[src/rtl/vga_clk_pkg.sv]
// VGA pixel clock divider: shared defaults and width helper.
// Used by the divider top and its lock counter.
package vga_clk_pkg;

  localparam int DIV_DEF  = 2;
  localparam int LOCK_DEF = 16;

  function automatic int cnt_w(input int n);
    return (n <= 2) ? 1 : $clog2(n);
  endfunction

endpackage

[src/rtl/vga_clk_lock_ctr.sv]
// Saturating count of divided-clock periods since reset;
// raises locked on the tick after the count saturates.
module vga_clk_lock_ctr
  import vga_clk_pkg::*;
#(
  parameter int LOCK_CYCLES = LOCK_DEF
) (
  input  logic refclk,
  input  logic rst,
  input  logic tick,
  output logic locked
);

  localparam int LW = cnt_w(LOCK_CYCLES + 1);
  localparam logic [LW-1:0] LIM = LW'(LOCK_CYCLES);

  if (LOCK_CYCLES < 1) begin : g_bad_lock
    $error("LOCK_CYCLES must be >= 1");
  end

  logic [LW-1:0] cnt_q = '0;
  logic [LW-1:0] cnt_d;
  logic          lk_q  = 1'b0;
  logic          lk_d;

  always_comb begin
    cnt_d = cnt_q;
    lk_d  = lk_q;
    if (tick) begin
      if (cnt_q == LIM) lk_d = 1'b1;
      else cnt_d = cnt_q + 1'b1;
    end
  end

  always_ff @(posedge refclk) begin
    if (rst) begin
      cnt_q <= '0;
      lk_q  <= 1'b0;
    end else begin
      cnt_q <= cnt_d;
      lk_q  <= lk_d;
    end
  end

  assign locked = lk_q;

endmodule

[src/rtl/vga_clk_divider.sv]
// Integer refclk divider producing the VGA pixel clock,
// a refclk-domain rising-edge tick and a lock indication.
module vga_clk_divider
  import vga_clk_pkg::*;
#(
  parameter int DIV         = DIV_DEF,
  parameter int LOCK_CYCLES = LOCK_DEF,
  parameter bit DUTY50_ODD  = 1'b1
) (
  input  logic refclk,
  input  logic rst,
  output logic outclk_0,
  output logic tick,
  output logic locked
);

  localparam int CW    = cnt_w(DIV);
  localparam bit ODD   = (DIV % 2) != 0;
  localparam bit SPLIT = ODD && DUTY50_ODD;
  localparam int HIGH  = !ODD       ? DIV / 2 :
                         DUTY50_ODD ? (DIV - 1) / 2 :
                                      (DIV + 1) / 2;
  localparam logic [CW-1:0] LAST = CW'(DIV - 1);
  localparam logic [CW-1:0] HI_W = CW'(HIGH);

  if (DIV < 2) begin : g_bad_div
    $error("DIV must be >= 2");
  end
  if (LOCK_CYCLES < 1) begin : g_bad_lock
    $error("LOCK_CYCLES must be >= 1");
  end

  // cnt starts at DIV-1 so the first released edge wraps and rises
  logic [CW-1:0] cnt_q  = LAST;
  logic [CW-1:0] cnt_d;
  logic          a_q    = 1'b0;
  logic          a_d;
  logic          tick_q = 1'b0;
  logic          tick_d;

  always_comb begin
    cnt_d  = (cnt_q == LAST) ? '0 : cnt_q + 1'b1;
    a_d    = cnt_d < HI_W;
    tick_d = cnt_d == '0;
  end

  always_ff @(posedge refclk) begin
    if (rst) begin
      cnt_q  <= LAST;
      a_q    <= 1'b0;
      tick_q <= 1'b0;
    end else begin
      cnt_q  <= cnt_d;
      a_q    <= a_d;
      tick_q <= tick_d;
    end
  end

  // half-cycle stretch of a gives 50% duty for odd ratios
  if (SPLIT) begin : g_split
    logic b_q = 1'b0;
    always_ff @(negedge refclk) b_q <= a_q;
    assign outclk_0 = a_q | b_q;
  end else begin : g_plain
    assign outclk_0 = a_q;
  end

  assign tick = tick_q;

  vga_clk_lock_ctr #(
    .LOCK_CYCLES(LOCK_CYCLES)
  ) u_lock (
    .refclk(refclk),
    .rst   (rst),
    .tick  (tick_d),
    .locked(locked)
  );

endmodule

[config.mk]
export PLATFORM = asap7
export DESIGN_NAME = vga_clk_divider
export DESIGN_NICKNAME = d
export VERILOG_FILES = /design/src/rtl/vga_clk_pkg.sv /design/src/rtl/vga_clk_lock_ctr.sv /design/src/rtl/vga_clk_divider.sv
export SDC_FILE = /design/constraint.sdc
export NUM_CORES = 1
export LEC_CHECK = 0
export BUFFER_PORTS_ARGS = -buffer_cell BUFx2_ASAP7_75t_R
export CORE_AREA = 0.5 0.5 4.6 4.8
export CORNER = WC
export DETAILED_ROUTE_END_ITERATION = 10
export DIE_AREA = 0 0 5.1 5.3
export SLEW_MARGIN = 10
export SYNTH_ARGS = -nofsm -noshare
export SYNTH_HDL_FRONTEND = slang
export SYNTH_SLANG_ARGS = --single-unit
[constraint.sdc]
# times in ps, capacitances in fF
create_clock -name refclk -period 440 [get_ports refclk]
set_input_delay 0 -clock refclk [delete_from_list [all_inputs] [get_ports refclk]]
set_output_delay 0 -clock refclk [all_outputs]
set_load 5 [all_outputs]
==> results of run 1 <==
cells in the mapped netlist, drive strengths merged (2+ instances only):
library cell and instances:
DFFHQN 8, OAI21 2, OR3 2, AND2 2
INV 6, AND3 2
registers in the layout, summed over array words and instances, names as in the netlist:
name	count
u_lock.cnt_q	5
outclk_0	1
cnt_q	1
u_lock.locked	1
power breakdown:
group	internal, mW	switching, mW
sequential	0.0180	0.000944
combinational	0.00151	0.00177
clock	0.00540	0.00528
total	0.0249	0.00800
kinds of logic after synthesis:
group,share of synthesized area
and+or+nand+nor,0.223
buffers and inverters,0.0742
DFF,0.516
AOI/OAI and AO/OA,0.113
xor gates and xnor gates,0.0742
cells in the final DEF, fill, tap and decap left out, drive strengths merged:
| cell | n |
|---|---|
| XNOR2 | 1 |
| AND2 | 2 |
| NAND2 | 1 |
| INV | 6 |
| OR3 | 2 |
| BUF | 9 |
| NOR2 | 1 |
| OAI22 | 1 |
| AND5 | 1 |
| AO22 | 1 |
| OAI21 | 2 |
| AND3 | 2 |
| DFFHQN | 8 |
| XOR2 | 1 |
| OR5 | 1 |
worst paths after layout:
path | start | endpoint | slack [ps] | depth (start not counted)
hold reg to reg | u_lock.locked | u_lock.locked | 99 | 2
setup / recovery | cnt_q | u_lock.cnt_q[2] | 163 | 3
hold / removal | rst | u_lock.cnt_q[0] | 11 | 4
setup reg to reg | cnt_q | u_lock.cnt_q[2] | 163 | 3
repair_timing:
item,in CTS,in global routing
hold buffers,2,0
setup buffers,0,0
endpoints found under the hold margin,3,0
worst max-delay path, delay by kind of cell, from the launching register on:
family / cells / cell delay, ps
flip-flops: 1 / 109
AND/OR/NAND/NOR: 2 / 97
XOR/XNOR: 1 / 55
metrics by stage:
stage | utilization | instances | setup slack [ps] | cell area [sq um] | hold WS (ps)
finish | 0.364 | 69 | 163 | 5.98 | 10.5
global route | 0.364 | 69 | 156 | 5.98 | 7.78
CTS | 0.364 | 69 | 162 | 5.98 | 8.17
detailed placement | 0.342 | 64 | 157 | 5.61 | 26.7
global placement | 0.342 | 64 | 159 | 5.61 | 26.6
floorplan | - | 31 | 165 | 4.52 | -7.59
layout make-up:
type                       count  area (sq um)
fill                          76          10.4
timing repair buffer           6         0.437
multi-input combinational     16          1.85
inverter                       6         0.262
tap                           30         0.875
sequential                     8          2.33
clock buffer                   3         0.219
per-layer routing:
metal	vias up	routed length, um	track usage
M5	0	7	0.0499
M4	10	2	0.00531
M1	117	-	-
M3	12	23	0.0453
M7	-	0	0
M2	137	24	0.0667
M6	0	0	0
==> results.md, run 1 <==
- CTS H-tree depth: 1
- Crit path time final: 277 ps
- Number of global-route vias before repair: 255
- Clk pin slew, worst setup/hold paths: 23 ps
- Worst-Margin Slew: 87.7 ps
- Root buffer cell: BUFx2
- Crit-path slowest cell: DFFHQNx1
- CTS resizes: 0
- Share of cells above drive strength 1: 0.333
- Slew HR: 0.726
- Starting density of the core: 0.276
- Slew Viols, Final: 0
- Final period util: 0.629
- Avg WL per Cell: 0.826 um
- CTS buffer count: 3
- ANT nets after route: 0
- Worst setup SP type: flop
- Mean Syn Cell Area: 0.146 sq um
- CORE AREA: 16.4 sq um
- TritonCTS Sinks: 8
- Syn-to-layout area delta: 32.3%
- Die Height: 5.30 um
- Layout Skew: 3.04 ps
- Synth Cell Area: 4.52 sq um
- Setup crit end kind: flop
- # IOs: 5
- GRT Resource Usage Total: 0.0328
- Final wirelength: 57 um
- Yosys warns: 1
- Prevailing post-synth register cell: DFFHQNx1
- Hold WC Path Type: in -> reg
- Drt drc: 0
- Largest cells by area after synthesis: DFFHQNx1 (52%), INVx1 (5.8%), OAI21x1 (5.2%)
- Vias: 276
- Final setup viols: 0
- Port bufs: 4
- Iter 0 DRT Violations: 2
- Leading area contributor after synthesis: DFFHQNx1
- Row cnt: 15
- Clock Latency Late Sink: 54 ps
- Pleak: 65.7 nW
- CTS tree: built
- First-pass GRT wire length: 92 um
- Arrival @ worst endpoint: 316 ps
- GP Congestion: 0.472
- Power Density: 5510 nW/um^2
- Total Power: 0.0329 mW
- Cells after Synth: 31
- Syn nets: 33
- Setup TNS: 0 ps
- Number of detailed-route iterations in the first pass: 2
- Setup CP Type: reg -> reg
- Cell variety after synth: 17
- Yosys top cell area share: 0.516
- Largest net degree at the start of global routing: 7
- Critical-path maximum fanout: 6
- Max Buffers Root-to-Sink: 2
- Die width: 5.10 um
- Cell breakdown of the critical path: OR3x1, XOR2x2, AND2x2
- Synth Register Bits: 8
- Post-synth ARST share: 0
- Max stage delay on crit path: 109 ps
- Die ar.: 27.0 sq um
- Vias per cell: 4.00
- Worst Path Required: 479 ps
- Final HPWL DP: 42.1 um
- Outcome: completed
- # nets final: 43
- IR Drop Worst-Case VDD: 1170 uV
- Max-Cap Viols: 0
- Final Hold Viols: 0
- Grt ovf: 0
- Antenna diodes: 0
- Fmax: 3610 MHz
- RSZ-0062 raised after global routing: no
- Seq/Total Area, Yosys: 0.516
Power figures use the tool's default switching activity.
==> run 2: changes to the inputs <==
--- a/config.mk
+++ b/config.mk
@@ -5,11 +5,12 @@
 export SDC_FILE = /design/constraint.sdc
 export NUM_CORES = 1
 export LEC_CHECK = 0
+export ABC_AREA = 1
 export BUFFER_PORTS_ARGS = -buffer_cell BUFx2_ASAP7_75t_R
-export CORE_AREA = 0.5 0.5 4.6 4.8
+export CORE_MARGIN = 0.5
+export CORE_UTILIZATION = 30
 export CORNER = WC
 export DETAILED_ROUTE_END_ITERATION = 10
-export DIE_AREA = 0 0 5.1 5.3
 export SLEW_MARGIN = 10
 export SYNTH_ARGS = -nofsm -noshare
 export SYNTH_HDL_FRONTEND = slang
==> constraint.sdc (replaced) <==
# times in ps, capacitances in fF
create_clock -name refclk -period 230 [get_ports refclk]
set_input_delay 0 -clock refclk [delete_from_list [all_inputs] [get_ports refclk]]
set_output_delay 0 -clock refclk [all_outputs]
set_load 5 [all_outputs]
==> run 2 against run 1 <==
The flow now finishes with violations (setup timing). First-iteration DRC count is the same. Highest routed layer unchanged. Via count rose by 53%. Hold slack improved by 0.31 ps. Cell count rose by 42%. Largest power group unchanged. Sequential share of layout area is 11 points lower. Setup slack worse by 200 ps.
==> results.md, run 2 <==
- Outcome: complete, but fails checks (was completed)
- Failing checks: setup timing
- Yosys warns: 1 (unchanged)
- Total Power: 0.0702 mW (was 0.0329 mW)
- Most common cell after layout, fill and taps aside: BUFx2 (unchanged)
- Worst-Margin Slew: 72.9 ps (was 87.7 ps)
- Switch share: 0.277 (was 0.243)
- Sequential power share: 0.509 (was 0.575)
- Setup CP Type: reg -> reg (unchanged)
- Top cells by instance count after synthesis: DFFHQNx1 (8), INVx1 (8), NOR2x1 (6) (was DFFHQNx1 (8), INVx1 (6), OAI21x1 (2), OR3x1 (2))
- Setup crit end kind: flop (unchanged)
- Layout Skew: 3.37 ps (was 3.04 ps)
- Placed cell count: 90 (was 64)
- ANT nets after route: 0 (unchanged)
- Final wirelength: 88 um (was 57 um)
- Die ar.: 30.6 sq um (was 27.0 sq um)
- Max stage delay on crit path: 103 ps (was 109 ps)
- GP Congestion: 0.473 (was 0.472)
- Cell Count, Final, Fillers Out: 98 (was 69)
- Cell breakdown of the critical path: NAND2x1, NOR2x1, AOI21x1, OAI21x1, AOI21x1 (was OR3x1, XOR2x2, AND2x2)
- Largest net degree at the start of global routing: 5 (was 7)
- Die Height: 5.53 um (was 5.30 um)
- Final HPWL DP: 68.7 um (was 42.1 um)
- Final Hold Viols: 0 (unchanged)
- CORE AREA: 19.4 sq um (was 16.4 sq um)
- Prevailing post-synth register cell: DFFHQNx1 (unchanged)
- Final period util: 1.15 (was 0.629)
- Syn nets: 51 (was 33)
- RSZ-0062 raised after global routing: yes (was no)
- Root buffer cell: BUFx2 (unchanged)
- Worst setup SP type: flop (unchanged)
- Commonest non-fill, non-tap cells in the layout: BUFx2 (16), INVx1 (8), DFFHQNx1 (8), NOR2x1 (6), NAND2x1 (5) (was BUFx2 (9), DFFHQNx1 (8), INVx1 (6), OR3x1 (2), OAI21x1 (2))
- Fmax: 3790 MHz (was 3610 MHz)
- Crit path time final: 264 ps (was 277 ps)
- CTS tree: built (unchanged)
- Crit-path slowest cell: DFFHQNx1 (unchanged)
- Largest cells by area after synthesis: DFFHQNx1 (38%), NOR2x1 (8.5%), AOI21x1 (7.6%) (was DFFHQNx1 (52%), INVx1 (5.8%), OAI21x1 (5.2%))
- Top reg by flops: u_lock.cnt_q (unchanged)
- Cell variety after synth: 18 (was 17)
- Place WS: -41.2 ps (was 157 ps)
- Mean Syn Cell Area: 0.126 sq um (was 0.146 sq um)
- Pleak: 105 nW (was 65.7 nW)
- Most frequent cell on the critical path: AOI21x1
- Final setup viols: 6 (was 0)
- Clk pin slew, worst setup/hold paths: 25 ps (was 23 ps)
- Slew Viols, Final: 0 (unchanged)
- Port bufs: 4 (unchanged)
- Die width: 5.53 um (was 5.10 um)
- Power Density: 8290 nW/um^2 (was 5510 nW/um^2)
- Max Buffers Root-to-Sink: 2 (unchanged)
- Number of detailed-route iterations in the first pass: 2 (unchanged)
- Vias per cell: 4.32 (was 4.00)
- Synth Cell Area: 6.17 sq um (was 4.52 sq um)
- IR Drop Worst-Case VDD: 2500 uV (was 1170 uV)
- First-pass GRT wire length: 155 um (was 92 um)
- Arrival @ worst endpoint: 300 ps (was 316 ps)
- Worst Path Required: 266 ps (was 479 ps)
- Drt drc: 0 (unchanged)
- Clock Latency Late Sink: 55 ps (was 54 ps)
- Seq/Total Area, Yosys: 0.378 (was 0.516)
- Antenna diodes: 0 (unchanged)
- Filler instances: 108 (was 76)
- Row cnt: 16 (was 15)
- Syn-to-layout area delta: 37.4% (was 32.3%)
- Starting density of the core: 0.319 (was 0.276)
- Combinational power share: 0.189 (was 0.101)
- Max-Cap Viols: 0 (unchanged)
- # nets final: 70 (was 43)
- Critical-path maximum fanout: 4 (was 6)
- Hold WC Path Type: in -> reg (unchanged)
- TritonCTS Sinks: 8 (unchanged)
- Number of global-route vias before repair: 420 (was 255)
- Avg WL per Cell: 0.898 um (was 0.826 um)
- Leading area contributor after synthesis: DFFHQNx1 (unchanged)
- Vias: 423 (was 276)
- Share of cells above drive strength 1: 0.424 (was 0.333)
- CTS buffer count: 3 (unchanged)
- Int Pwr: 0.0507 mW (was 0.0249 mW)
- Iter 0 DRT Violations: 2 (unchanged)
- Cells after Synth: 49 (was 31)
- Hold slack: 10.9 ps (was 10.5 ps)
- Clock power frac: 0.302 (was 0.325)
- Post-synth ARST share: 0 (unchanged)
- Final WS setup: -34.2 ps (was 163 ps)
- Yosys top cell area share: 0.378 (was 0.516)
- Slew HR: 0.772 (was 0.726)
- GRT Resource Usage Total: 0.0470 (was 0.0328)
- Net Sw Power: 0.0194 mW (was 0.00800 mW)
- # IOs: 5 (unchanged)
- Synth Register Bits: 8 (unchanged)
- CTS H-tree depth: 1 (unchanged)
- Grt ovf: 0 (unchanged)
- Max reg flops: 5 (unchanged)
[run 2: changes by cell type after synthesis, sizes merged, moves of 2 or more]
cell	before	now
NOR2	1	8
AOI21	0	4
INV	6	10
NAND2	1	5
BUF	1	3
OAI21	2	4
OR3	2	0
[run 2: timing repair]
item                                    4_1_cts  5_1_grt
pin swaps                                     4        6
resized for setup                             0        3
hold endpoints to repair                      5        0
endpoints found under the setup margin        5        6
hold buffers                                  2        0
setup buffers                                 2        1
[run 2: path summary, 6_finish.rpt]
kind | start | to | slack, ps | depth (start not counted)
worst max-delay path | u_lock.cnt_q[0] | u_lock.cnt_q[4] | -34 | 5
worst min-delay path | rst | u_lock.cnt_q[2] | 11 | 5
worst max register to register | u_lock.cnt_q[0] | u_lock.cnt_q[4] | -34 | 5
worst min register to register | u_lock.locked | u_lock.locked | 96 | 2
[run 2: worst max-delay path: cells and delay by family (launching register included)]
| kind | cells | cell delay, ps |
|---|---|---|
| AO/OA/AOI/OAI | 3 | 76 |
| flip-flops | 1 | 103 |
| AND/OR/NAND/NOR | 2 | 66 |
[run 2: cell type report]
class                      count  area (sq um)  share of cell area
multi-input combinational     28          3.16               0.373
sequential                     8          2.33               0.275
timing repair buffer          17          1.36               0.160
tap                           32         0.933               0.110
inverter                      10         0.467              0.0551
clock buffer                   3         0.219              0.0258
[run 2: per-layer routing]
layer	share of wire	GRT usage	wire length (um)	up-vias
M5	0.045	0.0381	4	0
M3	0.45	0.0821	40	21
M7	0	0	0	-
M2	0.40	0.0916	35	212
M4	0.080	0.0221	7	7
M6	0	0	0	0
M1	-	-	-	183
[run 2: power by group through the flow]
stage,Clock (mW),Sequential [mW],Combinational [mW]
finish,0.0212,0.0357,0.0133
global route,0.0230,0.0358,0.0140
CTS,0.0215,0.0357,0.0125
detailed placement,0,0.0368,0.0115
global placement,0,0.0368,0.0114
floorplan,0,0.0370,0.00863
[run 2: logic make-up after synthesis]
family	share of synthesized area
AND/OR/NAND/NOR	0.310
buffers and inverters	0.125
AO/OA/AOI/OAI	0.187
flip-flops	0.378
[run 2: stage by stage]
step | util | instance area, sq um | TNS (ps)
3_5_place_dp | 0.405 | 7.84 | -128
5_1_grt | 0.438 | 8.47 | -213
2_1_floorplan | - | 6.27 | -141
4_1_cts | 0.431 | 8.35 | -132
6_report | 0.438 | 8.47 | -156
3_3_place_gp | 0.405 | 7.84 | -128
==> run 3: changes to the inputs <==
--- a/config.mk
+++ b/config.mk
@@ -7,10 +7,10 @@
 export LEC_CHECK = 0
 export ABC_AREA = 1
 export BUFFER_PORTS_ARGS = -buffer_cell BUFx2_ASAP7_75t_R
-export CORE_MARGIN = 0.5
-export CORE_UTILIZATION = 30
+export CORE_AREA = 0.5 0.5 4.6 4.8
 export CORNER = WC
 export DETAILED_ROUTE_END_ITERATION = 10
+export DIE_AREA = 0 0 5.1 5.3
 export SLEW_MARGIN = 10
 export SYNTH_ARGS = -nofsm -noshare
 export SYNTH_HDL_FRONTEND = slang
==> run 3 against run 2 <==
The flow still finishes with violations (setup timing). Cell count decreased by 1.0%. Die area decreased by 12%. Combinational power about the same. Sequential share of layout area unchanged. Clock skew decreased by 0.22 ps. Critical endpoint is now u_lock.cnt_q[3]. Largest cell class unchanged.
==> results.md, run 3 (same netlist as run 2, synthesis figures left out) <==
- Outcome: complete, but fails checks (unchanged)
- Failing checks: setup timing (unchanged)
- Worst-Margin Slew: 68.3 ps (was 72.9 ps)
- # nets final: 71 (was 70)
- Slew HR: 0.787 (was 0.772)
- Cell Count, Final, Fillers Out: 97 (was 98)
- Placed cell count: 89 (was 90)
- CTS H-tree depth: 1 (unchanged)
- Int Pwr: 0.0507 mW (about the same)
- # IOs: 5 (unchanged)
- Setup crit end kind: flop (unchanged)
- Vias: 414 (was 423)
- Syn-to-layout area delta: 37.4% (unchanged)
- ANT nets after route: 0 (unchanged)
- IR Drop Worst-Case VDD: 2070 uV (was 2500 uV)
- GP Congestion: 0.485 (was 0.473)
- Arrival @ worst endpoint: 300 ps (about the same)
- TritonCTS Sinks: 8 (unchanged)
- Row cnt: 15 (was 16)
- Antenna diodes: 0 (unchanged)
- CTS tree: built (unchanged)
- Combinational power share: 0.193 (was 0.189)
- Place WS: -41.5 ps (was -41.2 ps)
- Final period util: 1.15 (about the same)
- Port bufs: 4 (unchanged)
- Total Power: 0.0702 mW (about the same)
- Top reg by flops: u_lock.cnt_q (unchanged)
- Commonest non-fill, non-tap cells in the layout: BUFx2 (18), INVx1 (8), DFFHQNx1 (8), NOR2x1 (6), NAND2x1 (5) (was BUFx2 (16), INVx1 (8), DFFHQNx1 (8), NOR2x1 (6), NAND2x1 (5))
- Worst Path Required: 267 ps (was 266 ps)
- Pleak: 106 nW (was 105 nW)
- Final wirelength: 87 um (was 88 um)
- CP top delay family: simple AND/OR/NAND/NOR gates (was flip-flops)
- Filler instances: 94 (was 108)
- Setup CP Type: reg -> reg (unchanged)
- Worst Hold Launch: rst (unchanged)
- Iter 0 DRT Violations: 1 (was 2)
- Drt drc: 0 (unchanged)
- Cell count of the worst hold path: 5 (unchanged)
- Crit path time final: 263 ps (was 264 ps)
- DR WL M4: 3 um (was 7 um)
- Worst path depth: 6 (was 5)
- Net Sw Power: 0.0194 mW (about the same)
- Sequential power share: 0.504 (was 0.509)
- First-pass GRT wire length: 169 um (was 155 um)
- Max stage delay on crit path: 87 ps (was 103 ps)
- Final WS setup: -33.5 ps (was -34.2 ps)
- Switch share: 0.277 (about the same)
- Worst setup SP type: flop (unchanged)
- Layout Skew: 3.15 ps (was 3.37 ps)
- M3 WL: 41 um (was 40 um)
- Setup TNS: -133 ps (was -156 ps)
- Number of detailed-route iterations in the first pass: 2 (unchanged)
- Die Height: 5.30 um (was 5.53 um)
- GRT Resource Usage Total: 0.0553 (was 0.0470)
- Max-Cap Viols: 0 (unchanged)
- CORE AREA: 16.4 sq um (was 19.4 sq um)
- Avg WL per Cell: 0.897 um (was 0.898 um)
- R2R setup slack: -33 ps (was -34 ps)
- Largest net degree at the start of global routing: 5 (unchanged)
- Most frequent cell on the critical path: NOR2x2 (was AOI21x1)
- Share of cells above drive strength 1: 0.433 (was 0.424)
- Reg2reg path depth: 6 (was 5)
- Power Density: 8290 nW/um^2 (about the same)
- Final setup viols: 6 (unchanged)
- Max reg flops: 5 (unchanged)
- Cell breakdown of the critical path: BUFx3, INVx2, AND3x4, AND2x4, NOR2x2, NOR2x2 (was NAND2x1, NOR2x1, AOI21x1, OAI21x1, AOI21x1)
- Die ar.: 27.0 sq um (was 30.6 sq um)
- Crit Reg-Reg Startpoint: u_lock.cnt_q[0] (unchanged)
- Hold WC Path Type: in -> reg (unchanged)
- Clk pin slew, worst setup/hold paths: 24 ps (was 25 ps)
- Slew Viols, Final: 0 (unchanged)
- Root buffer cell: BUFx2 (unchanged)
- CTS resizes: 0 (unchanged)
- Critical-path maximum fanout: 3 (was 4)
- Vias per cell: 4.27 (was 4.32)
- RSZ-0062 raised after global routing: yes (unchanged)
- Crit-path slowest cell: DFFHQNx1 (unchanged)
- Max Used Layer: M5 (unchanged)
- Most common cell after layout, fill and taps aside: BUFx2 (unchanged)
- Reg-to-reg endpoint: u_lock.cnt_q[3] (was u_lock.cnt_q[4])
- Max Buffers Root-to-Sink: 2 (unchanged)
- Starting density of the core: 0.376 (was 0.319)
- Final Hold Viols: 0 (unchanged)
- Hold path endpoint: u_lock.cnt_q[2] (unchanged)
- Clock power frac: 0.303 (was 0.302)
- Grt ovf: 0 (unchanged)
- Number of global-route vias before repair: 470 (was 420)
- Final HPWL DP: 71.2 um (was 68.7 um)
- M2 wire length: 38 um (was 35 um)
- Clock Latency Late Sink: 56 ps (was 55 ps)
- Fmax: 3800 MHz (was 3790 MHz)
- Die width: 5.10 um (was 5.53 um)
- CP Buf/Inv Count: 2 (was 0)
- CTS buffer count: 3 (unchanged)
==> run 3: cell count changes in the layout (fill, tap and decap cells not counted), sizes merged <==
cell / previous run / this run
BUF: 20 / 21
==> run 3: metal layers <==
metal	up-vias	track usage
M1	185	-
M2	214	0.122
M3	10	0.0942
M5	0	0.0383
M6	0	0
M7	-	0
M4	5	0.0212
==> run 3: worst max path at each step <==
| stage | from | endpoint | slack, ps |
|---|---|---|---|
| final | u_lock.cnt_q[0] | u_lock.cnt_q[3] | -33 |
| after global routing | u_lock.cnt_q[0] | u_lock.cnt_q[4] | -44 |
| after floorplan | u_lock.cnt_q[0] | u_lock.cnt_q[4] | -39 |
| after detailed placement | u_lock.cnt_q[0] | u_lock.cnt_q[4] | -42 |
| after CTS | u_lock.cnt_q[0] | u_lock.cnt_q[4] | -39 |
| after global placement | u_lock.cnt_q[0] | u_lock.cnt_q[4] | -41 |
==> run 3: worst min-delay path: stages <==
cell	delay [ps]
BUFx2	19
BUFx2	25
INVx1	18
OAI21x1	13
NOR2x1	13
==> run 3: final cells by class <==
cell class / instances / area [sq um] / share of cell area
multi-input cells: 28 / 3.16 / 0.373
clock buffers: 3 / 0.219 / 0.0258
repair buffers: 18 / 1.41 / 0.167
flip-flops and latches: 8 / 2.33 / 0.275
inverters: 10 / 0.467 / 0.0551
well taps: 30 / 0.875 / 0.103
==> run 3: repair_timing <==
item	in CTS	in global routing
setup buffers	2	1
endpoints found under the setup margin	4	6
hold endpoints to repair	5	0
pin swaps	2	0
hold buffers	2	0
==> run 3: through the flow <==
step                area (sq um)   util  hold slack, ps
floorplan                   6.27      -            15.4
global placement            7.86  0.479            34.4
detailed placement          7.86  0.479            35.1
CTS                         8.38  0.511            11.8
global route                8.47  0.516            15.5
finish                      8.47  0.516            12.2
==> run 3: power groups by stage <==
stage | Clock [mW] | Sequential [mW] | Combinational (mW)
after global routing | 0.0227 | 0.0355 | 0.0142
final | 0.0213 | 0.0354 | 0.0135
after global placement | 0 | 0.0367 | 0.0115
after CTS | 0.0216 | 0.0357 | 0.0128
after floorplan | 0 | 0.0370 | 0.00863
after detailed placement | 0 | 0.0368 | 0.0114
